## src/rtl/operand_stream_tx.sv

```systemverilog
// operand_stream_tx: streams paired a/b operand words from two sync-read memories to the chip
module operand_stream_tx #(
    parameter int IO_DATA_WIDTH = 16,
    parameter int ADDR_WIDTH = 20,
    parameter int LEN_WIDTH = 16,
    parameter int FIFO_DEPTH = 2
) (
    input  logic                     clk,
    input  logic                     arst_n_in,
    input  logic                     start,
    input  logic [ADDR_WIDTH-1:0]    a_base,
    input  logic [ADDR_WIDTH-1:0]    b_base,
    input  logic [LEN_WIDTH-1:0]     length,
    output logic                     busy,
    output logic                     done,
    output logic [ADDR_WIDTH-1:0]    a_mem_read_addr,
    output logic                     a_mem_read_en,
    input  logic [IO_DATA_WIDTH-1:0] a_mem_qout,
    output logic [ADDR_WIDTH-1:0]    b_mem_read_addr,
    output logic                     b_mem_read_en,
    input  logic [IO_DATA_WIDTH-1:0] b_mem_qout,
    output logic [IO_DATA_WIDTH-1:0] a_input,
    output logic                     a_valid,
    output logic [IO_DATA_WIDTH-1:0] b_input,
    output logic                     b_valid,
    input  logic                     a_ready
);
    localparam int PW = $clog2(FIFO_DEPTH);
    localparam int CW = $clog2(FIFO_DEPTH + 1);

    typedef enum logic [1:0] {IDLE, STREAM, DRAIN, DONE} state_t;

    state_t                         state, state_next;
    logic [ADDR_WIDTH-1:0]          a_base_r, b_base_r;
    logic [LEN_WIDTH-1:0]           len_r, issued_cnt, popped_cnt;
    logic                           inflight;
    logic [2*IO_DATA_WIDTH-1:0]     fifo [FIFO_DEPTH];
    logic [2*IO_DATA_WIDTH-1:0]     head;
    logic [PW-1:0]                  wr_ptr, rd_ptr;
    logic [CW-1:0]                  count;
    logic                           issue, pop, last_issue, last_pop;

    assign a_valid = count != '0;
    assign b_valid = a_valid;
    assign pop = a_valid & a_ready;
    assign head = fifo[rd_ptr];
    assign a_input = a_valid ? head[2*IO_DATA_WIDTH-1:IO_DATA_WIDTH] : '0;
    assign b_input = a_valid ? head[IO_DATA_WIDTH-1:0] : '0;
    assign last_issue = issued_cnt == len_r - LEN_WIDTH'(1);
    assign last_pop = pop && popped_cnt == len_r - LEN_WIDTH'(1);
    assign a_mem_read_en = issue;
    assign b_mem_read_en = issue;
    assign a_mem_read_addr = issue ? a_base_r + ADDR_WIDTH'(issued_cnt) : '0;
    assign b_mem_read_addr = issue ? b_base_r + ADDR_WIDTH'(issued_cnt) : '0;

    // State register
    always_ff @(posedge clk) begin
        if (!arst_n_in) state <= IDLE;
        else state <= state_next;
    end

    // Next state, status outputs and read issue; a read only goes out if its data is sure to find a FIFO slot
    always_comb begin
        state_next = state;
        busy = 1'b0;
        done = 1'b0;
        issue = 1'b0;
        case (state)
            IDLE: if (start) state_next = (length == '0) ? DONE : STREAM;
            STREAM: begin
                busy = 1'b1;
                issue = issued_cnt < len_r && (int'(count) + int'(inflight) < FIFO_DEPTH + int'(pop));
                if (issue && last_issue) state_next = DRAIN;
            end
            DRAIN: begin
                busy = 1'b1;
                if (last_pop) state_next = DONE;
            end
            DONE: begin
                done = 1'b1;
                state_next = IDLE;
            end
            default: state_next = IDLE;
        endcase
    end

    // Command latch, transfer counters, in-flight flag and FIFO pointers
    always_ff @(posedge clk) begin
        if (!arst_n_in) begin
            a_base_r <= '0;
            b_base_r <= '0;
            len_r <= '0;
            issued_cnt <= '0;
            popped_cnt <= '0;
            inflight <= 1'b0;
            wr_ptr <= '0;
            rd_ptr <= '0;
            count <= '0;
        end else begin
            if (state == IDLE && start) begin
                a_base_r <= a_base;
                b_base_r <= b_base;
                len_r <= length;
                issued_cnt <= '0;
                popped_cnt <= '0;
            end else begin
                if (issue) issued_cnt <= issued_cnt + LEN_WIDTH'(1);
                if (pop) popped_cnt <= popped_cnt + LEN_WIDTH'(1);
            end
            inflight <= issue;
            if (inflight) wr_ptr <= (wr_ptr == PW'(FIFO_DEPTH - 1)) ? '0 : wr_ptr + PW'(1);
            if (pop) rd_ptr <= (rd_ptr == PW'(FIFO_DEPTH - 1)) ? '0 : rd_ptr + PW'(1);
            count <= count + CW'(inflight) - CW'(pop);
        end
    end

    // Returning memory data lands in the FIFO as one {a,b} pair
    always_ff @(posedge clk) begin
        if (inflight) fifo[wr_ptr] <= {a_mem_qout, b_mem_qout};
    end
endmodule

```

## config.mk

```make
export PLATFORM = asap7
export DESIGN_NAME = operand_stream_tx
export DESIGN_NICKNAME = d
export VERILOG_FILES = /design/src/rtl/operand_stream_tx.sv
export SDC_FILE = /design/constraint.sdc
export NUM_CORES = 1
export LEC_CHECK = 0
export BUFFER_PORTS_ARGS = -buffer_cell BUFx2_ASAP7_75t_R
export CAP_MARGIN = 5
export CORE_UTILIZATION = 60
export CORNER = WC
export DETAILED_ROUTE_END_ITERATION = 8
export PLACE_DENSITY = 0.93
export SLEW_MARGIN = 20
export SYNTH_ARGS = -nofsm -noshare
export SYNTH_HDL_FRONTEND = slang
export SYNTH_SLANG_ARGS = --single-unit
```

## constraint.sdc

```tcl
# times in ps, capacitances in fF
create_clock -name clk -period 2150 [get_ports clk]
set_clock_uncertainty 20 [all_clocks]
set_input_delay 430 -clock clk [delete_from_list [all_inputs] [get_ports clk]]
set_output_delay 430 -clock clk [all_outputs]
set_load 0.5 [all_outputs]
```

### After elaboration in Yosys (flattened, before gate mapping)

Memories as Yosys holds them, arrays and structs flattened. A register that Yosys moved wholly into a read port is not among the register bits.
Cells that the tools add are included.

* register bits after elaboration: 95
* latch bits: 0
* RAM bits: 64
* memory bits (read-only): 0
* memories: 1

Memory list
* fifo: depth 2, bits a word 32, rd ports 1, clocked after Yosys merged registers in 1, write ports 1, RTL line 37 `logic [2*IO_DATA_WIDTH-1:0] fifo [FIFO_DEPTH];`

* add/sub/neg operators: 11
* multipliers: 0
* divide/modulo/power cells: 0
* order comparisons: 2
* equality and inequality tests: 8
* shift operators: 0
* multiplexer cells: 18
* bitwise logic cells: 2
* reductions and logical operators: 10

Operators with widths (count)
* $add 20x16->20: 2
* $mux 20: 2
* $add 16x1->16 const B: 2
* $eq 16x16->1: 2
* $mux 16: 2
* $logic_not 16->1: 1
* $lt 16x16->1: 1
* $sub 16x1->16 const B: 1
* $mux 1: 9
* $mux 2: 4
* $pmux 2 s4: 1
* $ne 2x2->1 const B: 3
* $eq 2x2->1 const B: 2
* $logic_and 1x1->1: 4
* $reduce_or 2->1: 2
* $add 2x1->3: 1
* $add 2x1->3 const A: 1
* $lt 3x3->1: 1
* $reduce_and 3->1: 1
* $add 1x1->1 const B: 2
* $add 2x1->2: 1
* $eq 2x1->1 const B: 1
* $logic_not 2->1: 1
* $reduce_bool 2->1: 1
* other kinds (3): 3

### Depth between registers and ports, before layout

Gate-level depths: netlist (run 1).

* word-level depth: 8
* gate-level depth with buffers: 13
* depth with buffers taken out: 12

### Worst setup path before layout (run 1)

No wires, ideal clock.

* path kind: input to output
* start: input a_ready
* end: output a_mem_read_addr[1]
* arrival: 802.9 ps
* data required time: 1700.0 ps
* path slack: 897.1 ps
* stages on the path: 10
* cells stage by stage: OA21x2 -> AOI21x1 -> OR2x2 -> AO221x1 -> AO211x2 -> BUFx2 -> INVx1 -> BUFx2 -> BUFx2 -> AND2x2

* cells in the longest elaborated chain, start to end: 6

Ends and longest elaborated chain
* start: declaration: RTL line 26 `input logic a_ready`
* $and 1x1->1: RTL line 45 `assign pop = a_valid & a_ready;`
* $add 2x1->3: RTL line 72 `issue = issued_cnt < len_r && (int'(count) + int'(inflight) < FIFO_DEPTH + int'(pop));`
* $lt 3x3->1: RTL line 72
* $logic_and 1x1->1: RTL line 72
* $mux 1: RTL line 68 `case (state)`
* named net a_mem_read_en: RTL line 17 `output logic a_mem_read_en,`
* $mux 20: RTL line 53 `assign a_mem_read_addr = issue ? a_base_r + ADDR_WIDTH'(issued_cnt) : '0;`
* end: declaration: RTL line 16 `output logic [ADDR_WIDTH-1:0] a_mem_read_addr,`

The timed path passes the listed nets, and every way through them passes these cells.

### Final worst setup path (run 1)

* start: register issued_cnt[0]
* end: output b_mem_read_addr[15]

* cells in the longest elaborated chain, start to end: 4

Ends and longest elaborated chain
* start: declaration: RTL line 35 `logic [LEN_WIDTH-1:0] len_r, issued_cnt, popped_cnt;`
* start signal: assignment: RTL line 107 `if (issue) issued_cnt <= issued_cnt + LEN_WIDTH'(1);`
* $lt 16x16->1: RTL line 72
* $logic_and 1x1->1: RTL line 72
* $mux 1: RTL line 68
* $mux 20 *: RTL line 54 `assign b_mem_read_addr = issue ? b_base_r + ADDR_WIDTH'(issued_cnt) : '0;`
* end: declaration: RTL line 19 `output logic [ADDR_WIDTH-1:0] b_mem_read_addr,`

Every way passes the cells marked *; elsewhere a longest branch is shown, timed or not.

==> results of run 1 <==
## worst paths after layout
| path | from | to | slack (ps) | cells past startpoint |
|---|---|---|---|---|
| min | popped_cnt[11] | popped_cnt[12] | 86 | 2 |
| min reg2reg | popped_cnt[11] | popped_cnt[12] | 86 | 2 |
| max | issued_cnt[0] | b_mem_read_addr[15] | 796 | 13 |
| max reg2reg | issued_cnt[11] | issued_cnt[9] | 1335 | 9 |
## state kept, by name, summed over array words and instances, names as in the netlist, named ones only
signal      count
a_base_r       20
b_base_r       20
count           2
fifo           64
inflight        1
issued_cnt     16
len_r          16
popped_cnt     16
rd_ptr          1
state           2
wr_ptr          1
## logic make-up after synthesis
kind of cell	synth area share
xor+xnor	0.123
fa+ha+maj	0.0267
compound gates	0.200
buf+inv	0.110
simple gates	0.225
flops	0.315
## layout by cell type (no fill, tap or decap), types with 4 or more instances in the layout
master / n
BUFx10: 20
OR5x1: 10
OR2x2: 23
AO21x1: 78
OR4x1: 12
FAx1: 4
NAND2x1: 112
BUFx2: 175
NOR2x1: 93
OAI21x1: 21
AND2x2: 50
XNOR2x2: 83
OR3x1: 33
OA21x2: 15
XOR2x2: 30
OA211x2: 113
AO221x1: 4
CKINVDCx5p33: 5
MAJx2: 24
AND3x1: 29
DFFHQNx1: 159
OA31x2: 6
AOI21x1: 7
OAI22x1: 4
INVx1: 77
## tightest hold or removal path: stages (launching register included)
cell      delay, ps
DFFHQNx1         86
OAI21x1          17
AND3x1           26
## area by class of cell
class	instances	area, um^2	area share
Inverter	78	3.43	0.0214
Tap cell	114	3.32	0.0207
Multi-Input combinational cell	775	85.3	0.532
Sequential cell	160	46.7	0.291
Clock buffer	17	3.37	0.0210
Timing Repair Buffer	183	14.2	0.0886
Clock inverter	15	4.08	0.0255
## power by group
part           internal (mW)  switching (mW)  total, mW
Sequential            0.0916          0.0129      0.105
Combinational         0.0360          0.0236     0.0611
Clock                 0.0304          0.0329     0.0634
## layer usage
metal	up-vias	global-route usage	wire, um
M7	-	0	0
M1	3935	-	-
M4	101	0.0336	296
M2	5281	0.226	987
M6	0	0	0
M5	0	0.0323	114
M3	592	0.208	1330
==> impl_results.md, run 1 <==
* Wire per inst at about 2 um
* Post-layout net count at 1,311
* Clk sinks at 160
* Synth warnings at 1
* Routed vias/inst at approximately 7.4
* Finished Layout Cells at roughly 1,300
* Area grow syn2layout at 8.13%
* Worst relative slew slack at 0.263
* Critical path fanouts, max at 14
* Design area at 160 um^2
* Die Width at 17.7 um
* Synthesized cell area at 148 um^2
* Remaining DRCs at 0
* Async SR Flop Fraction at 0
* Family with the most delay on the worst path: compound AO/OA/AOI/OAI gates
* Most used cell, CP: OA31x2
* Final period utilization at 0.630
* Endpoints failing setup at 0
* P per Cell Area at 1430 mW/mm^2
* Share of layout cells above drive strength 1 at 0.465
* CP bufs+invs at 1
* Status: completed
* Io pins at between 150 and 200
* Core area at ~240 um^2
* Final wirelength at 2730 um
* Sequential area share after synthesis at 0.315
* Achievable clock frequency at 739 MHz
* Final core utilization at 0.665
* Gr usage total at 0.102
* Filler Cells Inserted at between 1,000 and 1,500
* Worst-path cell chain: OR2x2 > FAx1 > FAx1 > MAJx2 > OA221x2 > OA31x2 > OA211x2 > OA31x2 > OA31x2 > OA211x2 > XNOR2x2 > NOR2x1 > BUFx2
* Root buffer cell: BUFx4
* First-pass detailed-route iteration total at 4
* H-tree levels at 4
* # diodes at 0
* Synth Register Bits at 160
* Largest area contributor in the netlist: DFFHQNx1
* Post-CTS Hold Fix Bufs at 0
* Routability cong. at about 0.57
* Area after DPL at about 150 um^2
* Buffer levels on the longest clock path at 2
* CP max stage delay at between 100 and 150 ps
* Max VDD drop at between 700 and 800 uV
* Most common cell in the netlist: BUFx2
* Synth top cells by count: BUFx2, DFFHQNx1, OA211x2
* Startpoint Class: register
* Worst slack, placed at ~820 ps
* HPWL Detailed at just under 2000 um
* Slew Viols, Final at 0
* GRT overflow at 0
* Critical Path End Type: output port
* Leak Pwr at just over 2000 nW
* PostCTS Resize Cnt at 0
* Worst-margin pin slew at ~240 ps
* Crit-path slowest cell: DFFHQNx1
* Top post-synthesis cells by area: DFFHQNx1, XNOR2x2, OA211x2
* I/O Buffers at 169
* CTS tree: done
* Distinct cells, synth at 38
* Final Hold Fails at 0
* Cells after Synth at 1,190
* Die ar. at between 300 and 400 um^2
* Most used DFF post-synth: DFFHQNx1
* Pin count of the biggest net entering global routing at between 70 and 80
* Post-CTS Setup Inserts at 0
* Placed insts at between 1,000 and 1,500
* Initial Utilization at 0.615
* Latest clock arrival within the worst-skew pair at about 130 ps
* Crit path time final at 1354 ps
* Synth Net Count at between 1,000 and 1,500
* Clock-pin slew on the worst setup and hold paths at between 20 and 30 ps
* Vias in the first global route at 9,286
* Max Cap Viol at 0
* Hold/Removal Path Class: register to register
* Smallest hold slack at approximately 86 ps
* Final setup TNS at 0 ps
* Avg Cell Area, Syn at between 0.1 and 0.15 um^2
* Std cell rows at 57
* Worst EP arrival at 904 ps
* Crit Path Category: register to output port
* Vias at a little under 10,000
* Final WS setup at 796 ps
* RSZ-0062 raised after global routing: false
* Iteration-0 DRC Markers at about 180
* Total chip power at roughly 230 uW
* Die Y at about 18 um
* Post-DRT Antenna Nets at 0
* Required @ worst endpoint at approximately 1700 ps
* Cts bufs inserted at 17
* First-pass GRT wire length at 4340 um
* Share of the synthesized area in the top cell type at 0.315
Power figures use the tool's default switching activity.
==> run 2, diff against run 1 <==
--- a/config.mk
+++ b/config.mk
@@ -7,10 +7,10 @@
 export LEC_CHECK = 0
 export BUFFER_PORTS_ARGS = -buffer_cell BUFx2_ASAP7_75t_R
 export CAP_MARGIN = 5
-export CORE_UTILIZATION = 60
+export CORE_UTILIZATION = 53
 export CORNER = WC
 export DETAILED_ROUTE_END_ITERATION = 8
-export PLACE_DENSITY = 0.93
+export PLACE_DENSITY = 0.88
 export SLEW_MARGIN = 20
 export SYNTH_ARGS = -nofsm -noshare
 export SYNTH_HDL_FRONTEND = slang
==> constraint.sdc (replaced) <==
# times in ps, capacitances in fF
create_clock -name clk -period 1170 [get_ports clk]
set_clock_uncertainty 20 [all_clocks]
set_input_delay 234 -clock clk [delete_from_list [all_inputs] [get_ports clk]]
set_output_delay 234 -clock clk [all_outputs]
set_load 0.5 [all_outputs]
==> impl_results.md, run 2 (synthesis gave the netlist of run 1 again) <==
* Status: completed
* Top Registers: fifo (64), a_base_r (20), b_base_r (20)
* Filler Cells Inserted at 1,279 (+20%)
* Crit path time final at approximately 1100 ps
* Design area at 158 um^2 (-1.2%)
* Iteration-0 DRC Markers at 333 (+83%)
* Hold depth at 2 (unchanged)
* Routed vias/inst at 7.35 (-0.49%)
* Endpoints failing setup at 0 (unchanged)
* Family with the most delay on the worst path: compound AO/OA/AOI/OAI gates
* Core area at 275 um^2 (+14%)
* Pin count of the biggest net entering global routing at 83 (+5.1%)
* Root buffer cell: BUFx4
* R2R Path End: issued_cnt[9]
* CTS tree: done
* Post-CTS Hold Fix Bufs at 0 (unchanged)
* HPWL Detailed at 1960 um (-0.73%)
* CP max stage delay at 129 ps (-8 ps)
* GRT overflow at 0 (unchanged)
* Buffer levels on the longest clock path at 2 (unchanged)
* Worst relative slew slack at 0.243 (-0.0202)
* Die ar. at 351 um^2 (+12%)
* Gr usage total at 0.0932 (-0.00924)
* Post-CTS Setup Inserts at 0 (unchanged)
* CP bufs+invs at 1 (unchanged)
* Routability cong. at 0.564 (-0.84%)
* Std cell rows at 61 (+7.0%)
* Number of flip-flops under the largest register name at 64 (unchanged)
* Max Cap Viol at 0 (unchanged)
* Leak Pwr at 2040 nW (-1.5%)
* Achievable clock frequency at around 890 MHz
* Vias in the first global route at 9,155 (-1.4%)
* Hold path endpoint: fifo[1][16]
* P per Cell Area at 2630 mW/mm^2 (+84%)
* Worst EP arrival at 867 ps (-36 ps)
* Most used cell, CP: OA31x2
* Placed insts at 1,313 (+0.38%)
* Required @ worst endpoint at 916 ps (-784 ps)
* Area grow syn2layout at 6.82%
* HP Start: fifo[1][16]
* Crit Path Category: register to output port
* Reg-to-reg startpoint: issued_cnt[11]
* Die Y at 18.7 um (+5.7%)
* First-pass GRT wire length at 4350 um (+0.23%)
* Post-DRT Antenna Nets at 0 (unchanged)
* H-tree levels at 4 (unchanged)
* Cts bufs inserted at 17 (unchanged)
* Area after DPL at 152 um^2 (-0.34%)
* I/O Buffers at 169 (unchanged)
* RSZ-0062 raised after global routing: false
* Worst-path cell chain: FAx1 > FAx1 > MAJx2 > OA221x2 > OA31x2 > OA211x2 > OA31x2 > OA31x2 > OA211x2 > XNOR2x2 > NOR2x1 > BUFx2
* Hold/Removal Path Class: register to register
* Critical Path End Type: output port
* Final setup TNS at 0 ps (unchanged)
* Startpoint Class: register
* Worst-margin pin slew at 242 ps (+6.47 ps)
* Seq. cell area at 46.7 um^2 (unchanged)
* Die Width at 18.7 um (+5.7%)
* Vias at 9,897 (-0.12%)
* PostCTS Resize Cnt at 0 (unchanged)
* Crit-path slowest cell: DFFHQNx1
* Smallest hold slack at 86.9 ps (+0.952 ps)
* Post-layout net count at 1,308 (-0.23%)
* Final WS setup at 48.6 ps (-748 ps)
* Most frequent cells in the layout: BUFx2, DFFHQNx1, OA211x2
* Wire per inst at 2.01 um (-1.0%)
* First-pass detailed-route iteration total at 4 (unchanged)
* Clk sinks at 160 (unchanged)
* Clock-pin slew on the worst setup and hold paths at 27 ps (-2 ps)
* Total chip power at 416 uW (+82%)
* Final period utilization at 0.958
* Final wirelength at 2710 um (-0.66%)
* Commonest non-fill, non-tap cell in the layout: BUFx2
* Latest clock arrival within the worst-skew pair at 125 ps (-2 ps)
* Max VDD drop at 1720 uV (+120%)
* Initial Utilization at 0.540 (-0.0757)
* Reg2Reg Setup Slack at 352 ps (-983 ps)
* Slew Viols, Final at 0 (unchanged)
* Remaining DRCs at 0 (unchanged)
* Critical path fanouts, max at 9 (-5)
* Largest Register: fifo
* Io pins at 170 (unchanged)
* Finished Layout Cells at 1,347 (+0.37%)
* Final Hold Fails at 0 (unchanged)
* Final core utilization at 0.577 (-0.0889)
* Worst slack, placed at 191 ps (-633 ps)
* Area of the multi-input gates at 85.3 um^2 (unchanged)
* # diodes at 0 (unchanged)
* Worst reg-to-reg path cell count at 9 (unchanged)
* Share of layout cells above drive strength 1 at 0.463 (-0.00213)
[run 2: cell count changes in the layout (fill, tap and decap cells not counted), sizes merged]
cell	before	now
BUF	200	199
CKINVDC	11	5
INV	82	86
[run 2: layout make-up]
class,count,area share
clock buffer,19,0.0238
clock inverter,13,0.0154
inverter,78,0.0215
multi-input combinational,775,0.538
sequential,160,0.295
tap,122,0.0225
timing repair buffer,180,0.0839
[run 2: worst max-delay path by stage]
stage | startpoint | to | slack (ps) | depth (start not counted)
2_1_floorplan | issued_cnt[0] | b_mem_read_addr[15] | 226 | 13
3_3_place_gp | issued_cnt[1] | b_mem_read_addr[15] | 198 | 12
3_5_place_dp | issued_cnt[1] | b_mem_read_addr[15] | 191 | 12
4_1_cts | issued_cnt[1] | b_mem_read_addr[15] | 50 | 12
5_1_grt | issued_cnt[1] | b_mem_read_addr[15] | 23 | 12
6_report | issued_cnt[1] | b_mem_read_addr[15] | 49 | 12
[run 2: routing by layer]
metal / track usage / wire length [um] / vias up
M5: 0.0271 / 107 / 0
M4: 0.0332 / 328 / 83
M7: 0 / 0 / -
M1: - / - / 3930
M2: 0.211 / 1000 / 5312
M6: 0 / 0 / 0
M3: 0.184 / 1270 / 572
[run 2: where the power goes]
| part | switching (mW) | internal (mW) |
|---|---|---|
| Sequential | 0.0233 | 0.169 |
| Combinational | 0.0425 | 0.0656 |
| Clock | 0.0557 | 0.0588 |
| Total | 0.121 | 0.293 |
[run 2: tightest hold or removal path: cells and delay by family, from the launching register on]
family	cells	cell delay, ps
AOI/OAI and AO/OA	1	28
DFF	1	80
and+or+nand+nor	1	20
==> run 3, diff against run 2 <==
--- a/config.mk
+++ b/config.mk
@@ -7,10 +7,12 @@
 export LEC_CHECK = 0
 export BUFFER_PORTS_ARGS = -buffer_cell BUFx2_ASAP7_75t_R
 export CAP_MARGIN = 5
-export CORE_UTILIZATION = 53
+export CELL_PAD_IN_SITES_DETAIL_PLACEMENT = 1
+export CELL_PAD_IN_SITES_GLOBAL_PLACEMENT = 1
+export CORE_UTILIZATION = 41
 export CORNER = WC
 export DETAILED_ROUTE_END_ITERATION = 8
-export PLACE_DENSITY = 0.88
+export PLACE_DENSITY = 0.87
 export SLEW_MARGIN = 20
 export SYNTH_ARGS = -nofsm -noshare
 export SYNTH_HDL_FRONTEND = slang
==> impl_results.md, run 3 (synthesis gave the netlist of run 1 again) <==
* Endpoints failing setup at 0 (unchanged)
* Crit path from: issued_cnt[0]
* Worst-margin pin slew at 232 ps (-9.91 ps)
* Area grow syn2layout at 7.65%
* Routed wl M3 at 1440 um (+13%)
* I/O Buffers at 169 (unchanged)
* R2R Path End: issued_cnt[9]
* GRT overflow at 0 (unchanged)
* Area after DPL at 153 um^2 (+0.39%)
* Wire per inst at 2.20 um (+9.6%)
* Comb pwr share at 0.254 (-0.009)
* Seq pwr share at 0.442 (-0.020)
* Share of layout cells above drive strength 1 at 0.466 (+0.00343)
* Io pins at 170 (unchanged)
* Initial Utilization at 0.414 (-0.126)
* Crit path time final at 1119 ps (-2.01 ps)
* Final period utilization at 0.957 (-0.00172)
* Placed insts at 1,332 (+1.4%)
* RSZ-0062 raised after global routing: false
* Buffer levels on the longest clock path at 2 (unchanged)
* # diodes at 0 (unchanged)
* Gr usage total at 0.0831 (-0.0101)
* Post-CTS Hold Fix Bufs at 0 (unchanged)
* Cts bufs inserted at 17 (unchanged)
* Final core utilization at 0.446 (-0.131)
* Crit Path Category: register to output port
* Post-layout net count at 1,314 (+0.46%)
* Pin count of the biggest net entering global routing at 69 (-17%)
* DRT M2 WL at 1180 um (+18%)
* Worst slack, placed at 135 ps (-55.2 ps)
* Final wirelength at 3020 um (+12%)
* Critical Path End Type: output port
* Critical path fanouts, max at 8 (-1)
* Die Y at 21.0 um (+12%)
* H-tree levels at 4 (unchanged)
* First-pass GRT wire length at 4770 um (+9.8%)
* Iteration-0 DRC Markers at 232 (-30%)
* Reg2Reg Setup Slack at 347 ps (-5 ps)
* Reg-to-reg startpoint: issued_cnt[6]
* Latest clock arrival within the worst-skew pair at 128 ps (+4 ps)
* P per Cell Area at 2730 mW/mm^2 (+4.0%)
* Commonest non-fill, non-tap cell in the layout: BUFx2
* Final WS setup at 50.6 ps (+2.01 ps)
* Finished Layout Cells at 1,371 (+1.8%)
* Net Sw Frac at 0.271 (-0.0205)
* Die Width at 21.0 um (+12%)
* Vias in the first global route at 9,661 (+5.5%)
* Std cell rows at 70 (+15%)
* Die ar. at 442 um^2 (+26%)
* Startpoint Class: register
* Root buffer cell: BUFx4
* Core area at 358 um^2 (+30%)
* Post-DRT Antenna Nets at 0 (unchanged)
* Hold/Removal Path Class: register to register
* Worst reg-to-reg path cell count at 9 (unchanged)
* Routability cong. at 0.554 (-1.8%)
* Clock share of power at 0.305 (+0.030)
* Achievable clock frequency at 893 MHz (+0.18%)
* HP Start: popped_cnt[11]
* CTS tree: done
* Int Pwr at 316 uW (+7.8%)
* Number of flip-flops under the largest register name at 64 (unchanged)
* Clock-pin slew on the worst setup and hold paths at 26 ps (about the same)
* Design area at 160 um^2 (+0.77%)
* Worst relative slew slack at 0.274 (+0.0310)
* Leak Pwr at 2090 nW (+2.3%)
* Clk sinks at 160 (unchanged)
* DR WL M4 at 294 um (-10%)
* Max Cap Viol at 0 (unchanged)
* First-pass detailed-route iteration total at 3 (-1)
* Remaining DRCs at 0 (unchanged)
* Crit path to: b_mem_read_addr[15]
* Most frequent cells in the layout: BUFx2, DFFHQNx1, OA211x2
* Max VDD drop at 972 uV (-43%)
* HPWL Detailed at 2220 um (+14%)
* P_sw at 118 uW (-2.6%)
* Required @ worst endpoint at 916 ps (about the same)
* Routed vias/inst at 7.24 (-1.4%)
* Status: completed
* Vias at 9,930 (+0.33%)
* Top Registers: fifo (64), a_base_r (20), b_base_r (20)
* Final setup TNS at 0 ps (unchanged)
* Final Hold Fails at 0 (unchanged)
* Slew Viols, Final at 0 (unchanged)
* Largest Register: fifo
* Worst EP arrival at 865 ps (-2 ps)
-- run 3: cell types whose count changed in the layout (fill, tap and decap cells not counted), sizes merged --
cell	delta
BUF	+13
CKINVDC	-5
INV	-2
-- run 3: final cells by class --
cell class                      count  area, um^2
Multi-Input combinational cell    775        85.3
Sequential cell                   160        46.7
Clock inverter                      6       0.598
Inverter                           78        3.41
Tap cell                          140        4.08
Clock buffer                       26        5.60
Timing Repair Buffer              186        14.0
Fill cell                        2199         199
-- run 3: power by group through the flow --
stage / clock (mW) / combinational, mW / sequential (mW)
after detailed placement: 0 / 0.109 / 0.197
after global placement: 0 / 0.107 / 0.197
after global routing: 0.139 / 0.117 / 0.194
after CTS: 0.135 / 0.110 / 0.193
final: 0.133 / 0.111 / 0.193
after floorplan: 0 / 0.105 / 0.192
-- run 3: critical path, stage by stage, from the launching register on --
cell,delay [ps]
DFFHQNx2,115
OR2x2,49
FAx1,55
FAx1,63
MAJx2,60
OA221x2,63
OA31x2,45
OA211x2,53
OA31x2,44
OA31x2,41
OA211x2,50
XNOR2x2,45
NOR2x1,13
BUFx2,38
-- run 3: per-stage QoR --
step / total power [mW] / hold slack [ps]
after floorplan: 0.296 / 79.5
after global placement: 0.304 / 82.9
after detailed placement: 0.306 / 86.3
after CTS: 0.437 / 87.5
after global routing: 0.450 / 91.1
final: 0.436 / 87.3
-- run 3: what timing repair did --
action / CTS / global route
gates resized for setup: 0 / 1
setup endpoints to repair: 0 / 1
setup buffers: 0 / 3
-- run 3: worst min-delay path by stage --
| stage | to | slack, ps | depth (start not counted) |
|---|---|---|---|
| after global routing | popped_cnt[12] | 91 | 2 |
| after detailed placement | fifo[1][18] | 86 | 2 |
| after global placement | popped_cnt[12] | 83 | 2 |
| after CTS | fifo[1][29] | 88 | 2 |
| after floorplan | popped_cnt[0] | 80 | 2 |
| final | popped_cnt[12] | 87 | 2 |
-- run 3: layer usage --
layer,part of all wire,GRT usage
M6,0,0
M2,0.39,0.183
M5,0.036,0.0221
M3,0.48,0.166
M7,0,0
M4,0.097,0.0350
